<file path="src/rtl/fpu_resp_buffer.sv">
// fpu_resp_buffer
//   Credit-based response buffer between an interconnect and an FPU wrapper.
//   A request is forwarded to the FPU only while a FIFO slot can be
//   guaranteed for its response (in-flight + stored < DEPTH). This matters
//   because the FPU response path cannot be backpressured. Responses are
//   stored in push order and presented to the consumer through a
//   valid/ready handshake.
//
// Ports
//   clk, rst_n          : clock, synchronous active-low reset
//   req_i / gnt_o       : interconnect request / grant
//   fpu_req_o/fpu_gnt_i : request to / grant from the FPU wrapper
//   fpu_r*_i            : FPU response (valid, data, flags, tag)
//   resp_*_o            : buffered response (valid, data, flags, tag)
//   resp_ready_i        : consumer ready
//   reserved_o          : in-flight plus stored response count
//   err_o               : sticky protocol error (overflow or stray response)
module fpu_resp_buffer #(
  parameter int ID_WIDTH        = 9,
  parameter int DATA_WIDTH      = 32,
  parameter int FLAGS_OUT_WIDTH = 5,
  parameter int DEPTH           = 4
) (
  input  logic                         clk,
  input  logic                         rst_n,
  input  logic                         req_i,
  output logic                         gnt_o,
  output logic                         fpu_req_o,
  input  logic                         fpu_gnt_i,
  input  logic                         fpu_rvalid_i,
  input  logic [DATA_WIDTH-1:0]        fpu_rdata_i,
  input  logic [FLAGS_OUT_WIDTH-1:0]   fpu_rflags_i,
  input  logic [ID_WIDTH-1:0]          fpu_rID_i,
  output logic                         resp_valid_o,
  output logic [DATA_WIDTH-1:0]        resp_data_o,
  output logic [FLAGS_OUT_WIDTH-1:0]   resp_flags_o,
  output logic [ID_WIDTH-1:0]          resp_ID_o,
  input  logic                         resp_ready_i,
  output logic [$clog2(DEPTH+1)-1:0]   reserved_o,
  output logic                         err_o
);

  localparam int PTR_W   = $clog2(DEPTH);
  localparam int CNT_W   = $clog2(DEPTH + 1);
  localparam int ENTRY_W = DATA_WIDTH + FLAGS_OUT_WIDTH + ID_WIDTH;
  localparam logic [CNT_W-1:0] DEPTH_C = CNT_W'(DEPTH);

  logic [ENTRY_W-1:0] mem_q [DEPTH];

  logic [CNT_W-1:0] reserved_q, reserved_d;
  logic [CNT_W-1:0] cnt_q, cnt_d;
  logic [PTR_W-1:0] wptr_q, wptr_d;
  logic [PTR_W-1:0] rptr_q, rptr_d;
  logic             err_q, err_d;

  logic credit_ok;
  logic issue;
  logic pop;
  logic push;
  logic full;
  logic push_acc;
  logic no_inflight;
  logic res_dec;

  // Credit check uses only registered state, so resp_ready_i never reaches
  // fpu_req_o/gnt_o combinationally; a pop frees its slot one cycle later.
  always_comb begin
    credit_ok    = (reserved_q < DEPTH_C);
    fpu_req_o    = req_i & credit_ok;
    gnt_o        = fpu_gnt_i & credit_ok;
    issue        = fpu_req_o & fpu_gnt_i;
    resp_valid_o = (cnt_q != '0);
    pop          = resp_valid_o & resp_ready_i;
    push         = fpu_rvalid_i;
    full         = (cnt_q == DEPTH_C);
    // A full FIFO still takes a push when a pop drains a slot that cycle.
    push_acc     = push & (~full | pop);
    // No response outstanding: stored entries already cover every credit.
    // Written as a compare so a stored stray response cannot wrap it.
    no_inflight  = (reserved_q <= cnt_q);
    // Pops of stray (uncredited) entries must not underflow the counter.
    res_dec      = pop & ((reserved_q != '0) | issue);
  end

  always_comb begin
    reserved_d = reserved_q;
    cnt_d      = cnt_q;
    wptr_d     = wptr_q;
    rptr_d     = rptr_q;
    err_d      = err_q;

    case ({issue, res_dec})
      2'b10:   reserved_d = reserved_q + CNT_W'(1);
      2'b01:   reserved_d = reserved_q - CNT_W'(1);
      default: reserved_d = reserved_q;
    endcase

    case ({push_acc, pop})
      2'b10:   cnt_d = cnt_q + CNT_W'(1);
      2'b01:   cnt_d = cnt_q - CNT_W'(1);
      default: cnt_d = cnt_q;
    endcase

    if (push_acc) wptr_d = wptr_q + PTR_W'(1);
    if (pop)      rptr_d = rptr_q + PTR_W'(1);

    if (push & ~push_acc)   err_d = 1'b1;
    if (push & no_inflight) err_d = 1'b1;
  end

  always_ff @(posedge clk) begin
    if (!rst_n) begin
      reserved_q <= '0;
      cnt_q      <= '0;
      wptr_q     <= '0;
      rptr_q     <= '0;
      err_q      <= 1'b0;
    end else begin
      reserved_q <= reserved_d;
      cnt_q      <= cnt_d;
      wptr_q     <= wptr_d;
      rptr_q     <= rptr_d;
      err_q      <= err_d;
    end
  end

  // Storage is never reset; resp_valid_o masks stale contents.
  always_ff @(posedge clk) begin
    if (push_acc) mem_q[wptr_q] <= {fpu_rdata_i, fpu_rflags_i, fpu_rID_i};
  end

  assign {resp_data_o, resp_flags_o, resp_ID_o} = mem_q[rptr_q];
  assign reserved_o = reserved_q;
  assign err_o      = err_q;

endmodule

</file>
<file path="config.mk">
export PLATFORM = ihp-sg13g2
export DESIGN_NAME = fpu_resp_buffer
export DESIGN_NICKNAME = d
export VERILOG_FILES = /design/src/rtl/fpu_resp_buffer.sv
export SDC_FILE = /design/constraint.sdc
export NUM_CORES = 1
export LEC_CHECK = 0
export BUFFER_PORTS_ARGS = -buffer_cell sg13g2_buf_2
export CAP_MARGIN = 20
export CORE_MARGIN = 24
export CORE_UTILIZATION = 55
export DETAILED_ROUTE_END_ITERATION = 16
export GPL_ROUTABILITY_DRIVEN = 0
export PLACE_DENSITY = 0.78
export SYNTH_ARGS = -nofsm -noshare
export SYNTH_HDL_FRONTEND = slang
export SYNTH_SLANG_ARGS = --single-unit
</file>
<file path="constraint.sdc">
create_clock -name clk -period 1.1 [get_ports clk]
set_input_delay 0.165 -clock clk [delete_from_list [all_inputs] [get_ports clk]]
set_output_delay 0.165 -clock clk [all_outputs]
set_load 0.02 [all_outputs]
</file>
==> results of run 1 <==
[report_power, final]
group / internal [mW] / switching (mW)
Clock: 4.33 / 2.15
Sequential: 12.3 / 0.728
Combinational: 2.35 / 1.27
Total: 19.0 / 4.15
[synthesized netlist by cell type, drive strengths merged, types with 2 or more instances]
cell | n | area, um2
nor2b | 9 | 81.6
mux4 | 46 | 1750
o21ai | 7 | 63.5
inv | 7 | 39.9
and2 | 2 | 18.1
a21oi | 12 | 114
nand4 | 2 | 21.8
and3 | 2 | 25.4
nand3 | 8 | 72.6
or3 | 4 | 50.8
nand2b | 4 | 36.3
nand2 | 4 | 32.7
dfrbpq | 197 | 9650
and4 | 2 | 29.0
xor2 | 3 | 43.5
mux2 | 187 | 3390
nor4 | 3 | 32.7
buf | 42 | 956
a221oi | 3 | 43.5
nor2 | 7 | 50.8
[flip-flops by register name (all words and copies together) (netlist names), named ones only]
name,count
cnt_q,3
err_o,1
mem_q,184
wptr_q,2
reserved_o,3
rptr_q,2
[logic make-up after synthesis]
| group | after synthesis |
|---|---|
| AOI/OAI and AO/OA | 23 |
| xor gates and xnor gates | 4 |
| buffers and inverters | 49 |
| DFF | 197 |
| muxes | 233 |
| other | 1 |
| and+or+nand+nor | 50 |
[final cells by class]
cell class | count | area [um2]
Sequential cell | 197 | 9660
Fill cell | 999 | 6310
Multi-Input combinational cell | 310 | 5940
Timing Repair Buffer | 246 | 4560
Clock buffer | 49 | 1500
Tie cell | 197 | 1430
Inverter | 7 | 39.9
Clock inverter | 5 | 27.2
[worst max-delay path, delay by kind of cell (launching register included)]
| family | cells | cell delay (ns) |
|---|---|---|
| mux | 1 | 0.26 |
| buf+inv | 3 | 0.30 |
| flops | 1 | 0.20 |
[how the worst max path moves through the flow]
stage	start	end	slack, ns	cells past startpoint
after floorplan	flop	resp_ID_o[5]	0.03	3
after global placement	resp_ready_i	mem_q[1][6]	-0.04	7
after detailed placement	resp_ready_i	mem_q[1][8]	-0.06	7
after CTS	flop	resp_data_o[14]	-0.23	4
after global routing	flop	resp_ID_o[0]	-0.26	4
final	flop	resp_ID_o[0]	-0.20	4
[cells in the final DEF, fill, tap and decap left out, drive strengths merged, types with 2 or more instances in the layout]
master	Yosys	layout
nor2b	9	9
mux4	46	46
or3	4	4
nor2	7	7
mux2	187	187
a221oi	3	3
xor2	3	3
dlygate4sd3	0	44
nand4	2	2
buf	42	251
nor4	3	3
inv	7	12
nand2b	4	4
and4	2	2
dfrbpq	197	197
tiehi	1	197
nand2	4	4
and3	2	2
o21ai	7	7
and2	2	2
nand3	8	8
a21oi	12	12
[what timing repair did]
action,in CTS,in global routing
hold endpoints to repair,120,0
pin swaps,4,12
endpoints found under the setup margin,104,215
gates cloned,0,0
hold buffers,44,0
gates resized for setup,44,99
setup buffers,11,20
[through the flow]
stage	hold slack, ns	power [mW]	util, %	instances
after global routing	-0.00656	23.9	78.6	1011
final	0.0180	23.1	78.6	1011
after global placement	0.308	15.8	64.0	883
after CTS	0.00267	22.8	73.5	992
after detailed placement	0.310	16.0	64.0	883
after floorplan	0.294	15.0	-	753
[layer usage]
layer   global-route usage [%]  vias up  routed length, um
Metal5                       0        -                  0
Metal4                   0.117        0                527
Metal3                    12.6       79              12700
Metal2                    20.4     2635              17400
Metal1                       -     2990                  -
==> results.yml, run 1 <==
global_route:
  grt_pass1_vias: 6402
  grt_overflow_total: 0
  track_usage_pct: 8.06
  grt_pass1_wl_um: 45200
  antenna_found_initial: 0
  grt_max_degree: 17
clock_network:
  clock_sinks: 197
  clkLatencyLatePin_ns: 0.38
  cts_root_buf: "buf_8"
  cts_max_path_buffers: 3
  clkTransAtPathRegs_ns: 0.03
  cts_tree: "done"
  cts_inserted_buffers: 49
  htree_levels: 5
drt:
  ant_nets: 0
  vias: 5704
  wire_per_inst_um: 30.4
  wl_um: 30700
  dr.first_iter.drc_count: 268
  drc: 0
  drt_first_pass_iters: 4
  routed_via_density: 5.64
placement:
  port_buffers: 104
  pre_cts_slack_ns: -0.0593
  dp_hpwl_um: 21300
  dpl_cell_area_mm2: 0.0189
timing:
  min_period_ns: 1.30
  period_share_pct: 118
  worst_slew_pin_slew_ns: 0.184
  skew_ns: 0.00715
  max_freq_mhz: 770
  hold_viol: 0
  finalSetupViolations: 55
  setup_ws_ns: -0.198
  maxSlewViolCount: 0
  maxSlewHeadroom_pct: 92.7
  rsz0062_at_grt: "true"
  setup_tns_ns: -8.01
  drv_fanout: 1
layout:
  fin_nets: 1060
  drive_gt1_share_pct: 23.7
  diodes: 0
  fin_area_mm2: 0.0232
  syn_to_final_growth_pct: 39.7
worst_hold_path:
  worstHoldPathCells: 2
  min_from: "fpu_rdata_i[14]"
  hp-class: "in2reg"
  whs_endpoint: "mem_q[2][28]"
power:
  leakagePower_nw: 645
  irDropWorstVdd_mv: 8.63
  powerDensity_mw_per_mm2: 998
logic_synthesis:
  ys_ff_latch: 197
  synth.avg_cell_area_um2: 29.8
  synth_warnings: 1
  synth_compound_area_share_pct: 1.41
  syn_inst: 557
  seq_area_frac_synth_pct: 58.2
  synth_comb_area_leader: "multiplexers"
  yosysUniqueCellTypes: 34
  synth-simple-area-share_pct: 2.95
  muxShareOfSynthArea_pct: 31.0
  synth_xor_area_share_pct: 0.350
  ys.flop_type: "dfrbpq_1"
  syn_area_mm2: 0.0166
floorplanning:
  fp-row-count: 45
  fp.dieArea_mm2: 0.0491
  pin_count: 105
  die_w_um: 222
  die_y_um: 222
  core_area_mm2: 0.0295
  start_util_pct: 56.3
  taps: 0
worst_setup_path:
  rr_worst_depth: 6
  slowest_stage: "mux4_1"
  path_max_fanout: 5
  r2r_start: "cnt_q[1]"
  critPathRequiredTime_ns: 0.94
  path_cells: "buf_8 > buf_16 > mux4_1 > buf_8"
  ff2ff_setup_slack_ns: -0.02
  crit_top_cell: "buf_8"
  end_kind: "output port"
  critPathKind: "reg2out"
  start_kind: "flop"
  crit_arrival_ns: 1.13
  rr_endpoint: "mem_q[3][0]"
  critical_path.max_stage_delay_ns: 0.26
run_status:
  status: "complete, but fails checks"
  failed_checks: "fanout limit, setup timing"
flow_run:
  maxCapViolations: 0
(Power assumes the default switching activity.)
==> run 2: changes to the inputs <==
--- a/config.mk
+++ b/config.mk
@@ -12,6 +12,7 @@
 export DETAILED_ROUTE_END_ITERATION = 16
 export GPL_ROUTABILITY_DRIVEN = 0
 export PLACE_DENSITY = 0.78
+export SETUP_SLACK_MARGIN = 0.1
 export SYNTH_ARGS = -nofsm -noshare
 export SYNTH_HDL_FRONTEND = slang
 export SYNTH_SLANG_ARGS = --single-unit
==> run 2 against run 1 <==
- the flow still finishes with violations (fanout limit, setup timing)
- die area unchanged
- combinational power is 2% lower
- maximum frequency shrank 2.0%
- critical path depth unchanged
- critical path type unchanged
- largest cell class unchanged
- global-route usage rose by 0.38 points
- non-clock buffer count increased by 4
- first-iteration DRC count fell by 20%
- highest routed layer unchanged
==> results.yml, run 2 (synthesis gave the netlist of run 1 again) <==
run_status:
  status: "complete, but fails checks"
  failed_checks: "fanout limit, setup timing"
timing:
  max_freq_mhz: 755
  min_period_ns: 1.32
  finalSetupViolations: 143
  hold_viol: 0
  maxSlewHeadroom_pct: 91.4
  worst_slew_pin_slew_ns: 0.215
  setup_ws_ns: -0.224
  period_share_pct: 120
  skew_ns: 0.00600
  maxSlewViolCount: 0
  drv_fanout: 1
  setup_tns_ns: -10.27
  rsz0062_at_grt: "true"
layout:
  regMostFlops: "mem_q"
  fin_nets: 1064
  final_util_pct: 78.3
  fillCellCount: 985
  fin_area_mm2: 0.0231
  layout_common_cells: "tiehi (197), dfrbpq_1 (192), mux2_1 (187)"
  syn_to_final_growth_pct: 39.1
  drive_gt1_share_pct: 24.1
  final_common_cell: "tiehi"
  largest_reg_flops: 184
  diodes: 0
floorplanning:
  pin_count: 105
  taps: 0
  start_util_pct: 56.3
  core_area_mm2: 0.0295
  die_y_um: 222
  fp-row-count: 45
  fp.dieArea_mm2: 0.0491
  die_w_um: 222
worst_hold_path:
  hp-class: "in2reg"
  min_from: "fpu_rdata_i[5]"
  whs_endpoint: "mem_q[3][19]"
  worstHoldPathCells: 2
placement:
  pre_cts_slack_ns: -0.0351
  dp_hpwl_um: 21400
  port_buffers: 104
  dpl_cell_area_mm2: 0.0189
worst_setup_path:
  path_max_fanout: 7
  r2r_start: "cnt_q[1]"
  rr_endpoint: "mem_q[1][21]"
  start_kind: "flop"
  ff2ff_setup_slack_ns: -0.05
  rr_worst_depth: 8
  crit_arrival_ns: 1.16
  critPathKind: "reg2out"
  end_kind: "output port"
  critPathRequiredTime_ns: 0.94
drt:
  wl_um: 31200
  wire_per_inst_um: 30.8
  drt_first_pass_iters: 4
  dr.first_iter.drc_count: 215
  ant_nets: 0
  routed_via_density: 5.71
  drc: 0
  vias: 5793
global_route:
  grt_max_degree: 17
  grt_pass1_vias: 6356
  grt_pass1_wl_um: 47200
  track_usage_pct: 8.44
  grt_overflow_total: 0
  antenna_found_initial: 0
clock_network:
  htree_levels: 5
  clkLatencyLatePin_ns: 0.38
  clock_sinks: 197
  cts_max_path_buffers: 3
  cts_root_buf: "buf_8"
  clkTransAtPathRegs_ns: 0.03
  cts_tree: "done"
  cts_inserted_buffers: 49
power:
  leakagePower_nw: 654
  total_power_mw: 23.1
  powerDensity_mw_per_mm2: 1000
  irDropWorstVdd_mv: 20.5
flow_run:
  maxCapViolations: 0
run 2: cell count changes in the layout (fill, tap and decap cells not counted), sizes merged:
cell  delta
buf      +4
run 2: stage by stage:
stage | hold slack [ns] | instances
2_1_floorplan | 0.294 | 753
3_3_place_gp | 0.308 | 883
3_5_place_dp | 0.310 | 883
4_1_cts | 0.000595 | 1003
5_1_grt | 0.00762 | 1015
6_report | 0.0305 | 1015
run 2: where the power goes:
group          switching (mW)  internal, mW
registers               0.743          12.3
clock network            2.19          4.33
logic                    1.27          2.27
run 2: worst max-delay path by stage:
stage | startpoint | end | cells past startpoint
after global routing | flop | resp_data_o[13] | 4
after detailed placement | resp_ready_i | mem_q[0][12] | 7
after floorplan | flop | resp_ID_o[5] | 3
after CTS | flop | resp_data_o[29] | 4
after global placement | resp_ready_i | mem_q[0][9] | 7
final | flop | resp_data_o[13] | 4
run 2: cell type report:
class	count	area, um2	share of cell area [%]
inverters	7	39.9	0.173
multi-input cells	310	5950	25.8
repair buffers	250	4460	19.3
clock inverters	5	27.2	0.118
clock buffers	49	1500	6.52
flip-flops and latches	197	9660	41.9
tie cells	197	1430	6.20
run 2: per-layer routing:
metal / wire (um) / GRT usage (%) / vias to the layer above
Metal1: - / - / 3000
Metal2: 18200 / 22.4 / 2683
Metal3: 12400 / 12.3 / 110
Metal4: 579 / 0.171 / 0
Metal5: 0 / 0 / -
run 2: critical path, stage by stage, from the launching register on:
cell      delay [ns]
dfrbpq_2        0.22
buf_16          0.10
buf_1           0.09
mux4_1          0.26
buf_2           0.12
run 2: repair_timing:
action                                 CTS  global route
hold buffers                            41             3
endpoints found under the hold margin  112             5
pin swaps                               13             6
gates resized for setup                106            37
setup endpoints to repair              215           244
setup buffers                           25             9
==> run 3: changes to the inputs <==
--- a/config.mk
+++ b/config.mk
@@ -7,11 +7,13 @@
 export LEC_CHECK = 0
 export BUFFER_PORTS_ARGS = -buffer_cell sg13g2_buf_2
 export CAP_MARGIN = 20
-export CORE_MARGIN = 24
+export CORE_MARGIN = 25
 export CORE_UTILIZATION = 55
 export DETAILED_ROUTE_END_ITERATION = 16
 export GPL_ROUTABILITY_DRIVEN = 0
+export HOLD_SLACK_MARGIN = 0.08
 export PLACE_DENSITY = 0.78
+export RECOVER_POWER = 100
 export SETUP_SLACK_MARGIN = 0.1
 export SYNTH_ARGS = -nofsm -noshare
 export SYNTH_HDL_FRONTEND = slang
==> run 3 against run 2 <==
- the run still ends with fanout limit, setup timing unresolved
- count of clock-buffer cells in the layout stayed put
- register-to-register slack got worse by 0.14 ns
- sequential power about the same
- sequential share of layout area is 0.37 points lower
- global-route usage decreased by 0.41 points
- cell count up 0.39%
- clock skew shrank 0.0013 ns
- die area grew 1.8%
- critical path depth unchanged
- clock power fell by 0.6%
- utilization grew 0.91 points
- setup slack got worse by 0.011 ns
- critical path type unchanged
==> results.yml, run 3 (synthesis gave the netlist of run 1 again) <==
worst_setup_path:
  slowest_stage: "mux4_1"
  start_kind: "flop"
  rr_worst_depth: 8
  ff2ff_setup_slack_ns: -0.19
  rr_endpoint: "mem_q[2][27]"
  crit_top_cell: "buf_8"
  end_kind: "output port"
  path_cells: "buf_8 > buf_16 > mux4_1 > buf_8"
  critPathKind: "reg2out"
  r2r_start: "cnt_q[0]"
  critPathRequiredTime_ns: 0.94
  critical_path.max_stage_delay_ns: 0.28
  crit_arrival_ns: 1.17
  path_max_fanout: 6
floorplanning:
  die_w_um: 224
  die_y_um: 224
  core_area_mm2: 0.0294
  fp-row-count: 45
  pin_count: 105
  taps: 0
  start_util_pct: 56.4
  fp.dieArea_mm2: 0.0500
worst_hold_path:
  hp-class: "in2reg"
  worstHoldPathCells: 5
  min_from: "req_i"
  whs_endpoint: "reserved_o[2]"
timing:
  min_period_ns: 1.33
  setup_tns_ns: -34.37
  finalSetupViolations: 233
  hold_viol: 0
  setup_ws_ns: -0.234
  skew_ns: 0.00469
  period_share_pct: 121
  worst_slew_pin_slew_ns: 0.247
  rsz0062_at_grt: "true"
  maxSlewHeadroom_pct: 90.1
  max_freq_mhz: 749
  maxSlewViolCount: 0
  drv_fanout: 1
clock_network:
  clkTransAtPathRegs_ns: 0.03
  cts_root_buf: "buf_8"
  cts_inserted_buffers: 49
  htree_levels: 5
  clock_sinks: 197
  cts_max_path_buffers: 3
  clkLatencyLatePin_ns: 0.37
  cts_tree: "done"
drt:
  drt_first_pass_iters: 4
  wl_um: 30900
  dr.first_iter.drc_count: 245
  vias: 5724
  drc: 0
  wire_per_inst_um: 30.3
  ant_nets: 0
  routed_via_density: 5.62
layout:
  fillCellCount: 949
  largest_reg_flops: 184
  final_util_pct: 79.2
  fin_nets: 1068
  layout_common_cells: "tiehi (197), dfrbpq_1 (193), mux2_1 (187)"
  regMostFlops: "mem_q"
  syn_to_final_growth_pct: 40.4
  diodes: 0
  seqCellArea_mm2: 0.00966
  multiInputGateArea_mm2: 0.00595
  final_common_cell: "tiehi"
  drive_gt1_share_pct: 24.3
global_route:
  grt_pass1_vias: 6539
  grt_overflow_total: 0
  grt_pass1_wl_um: 47000
  antenna_found_initial: 0
  grt_max_degree: 17
  track_usage_pct: 8.02
run_status:
  failed_checks: "fanout limit, setup timing"
  status: "complete, but fails checks"
placement:
  dp_hpwl_um: 21200
  port_buffers: 104
power:
  powerDensity_mw_per_mm2: 994
  leakagePower_nw: 642
  irDropWorstVdd_mv: 11.8
flow_run:
  maxCapViolations: 0
-- run 3: changes by cell type in the layout (fill, tap and decap cells not counted), sizes merged --
cell and delta:
buf +1, dlygate4sd3 +3
-- run 3: routing by layer --
| metal | routed length [um] | global-route usage, % | vias to the layer above |
|---|---|---|---|
| Metal1 | - | - | 3005 |
| Metal3 | 12900 | 12.4 | 74 |
| Metal2 | 17500 | 20.3 | 2642 |
| Metal5 | 15 | 0 | - |
| Metal4 | 465 | 0.164 | 3 |
-- run 3: through the flow --
step / power, mW / area, um2 / worst slack, ns / instances / hold slack (ns)
after global placement: 15.8 / 18900 / -0.0364 / 885 / 0.308
after detailed placement: 16.0 / 18900 / -0.0671 / 885 / 0.311
after CTS: 23.0 / 22800 / -0.257 / 1015 / 0.0917
final: 23.1 / 23300 / -0.234 / 1019 / 0.133
after global routing: 23.8 / 23300 / -0.299 / 1019 / 0.123
after floorplan: 15.0 / 18000 / 0.0882 / 753 / 0.294
-- run 3: worst max path at each step --
stage                               to  cells past startpoint  slack [ns]          from
final                     resp_ID_o[0]                      4       -0.23          flop
after global routing      resp_ID_o[0]                      4       -0.30          flop
after CTS                 resp_ID_o[3]                      4       -0.26          flop
after detailed placement  mem_q[0][22]                      7       -0.07  resp_ready_i
after global placement    mem_q[0][22]                      7       -0.04  resp_ready_i
after floorplan           resp_ID_o[5]                      3        0.09          flop
-- run 3: what timing repair did --
| action | in CTS | in global routing |
|---|---|---|
| endpoints found under the hold margin | 187 | 0 |
| pin swaps | 10 | 7 |
| hold buffers | 47 | 0 |
| gates resized for setup | 112 | 40 |
| setup endpoints to repair | 215 | 246 |
| gates cloned | 0 | 0 |
| setup buffers | 29 | 4 |
-- run 3: final cells by class --
cell class	instances	area share [%]
clock buffer	49	6.46
multi-input combinational	310	25.6
tie	197	6.14
sequential	197	41.5
inverter	7	0.172
clock inverter	5	0.117
timing repair buffer	254	20.0
-- run 3: worst max-delay path, delay by kind of cell (launching register included) --
family                 cells  cell delay [ns]
flip-flops                 1             0.22
buffers and inverters      3             0.29
multiplexers               1             0.28
-- run 3: report_power, final --
| group | total [mW] | switching, mW | internal (mW) |
|---|---|---|---|
| Combinational | 3.63 | 1.27 | 2.36 |
| Sequential | 13.0 | 0.722 | 12.3 |
| Clock | 6.48 | 2.15 | 4.33 |
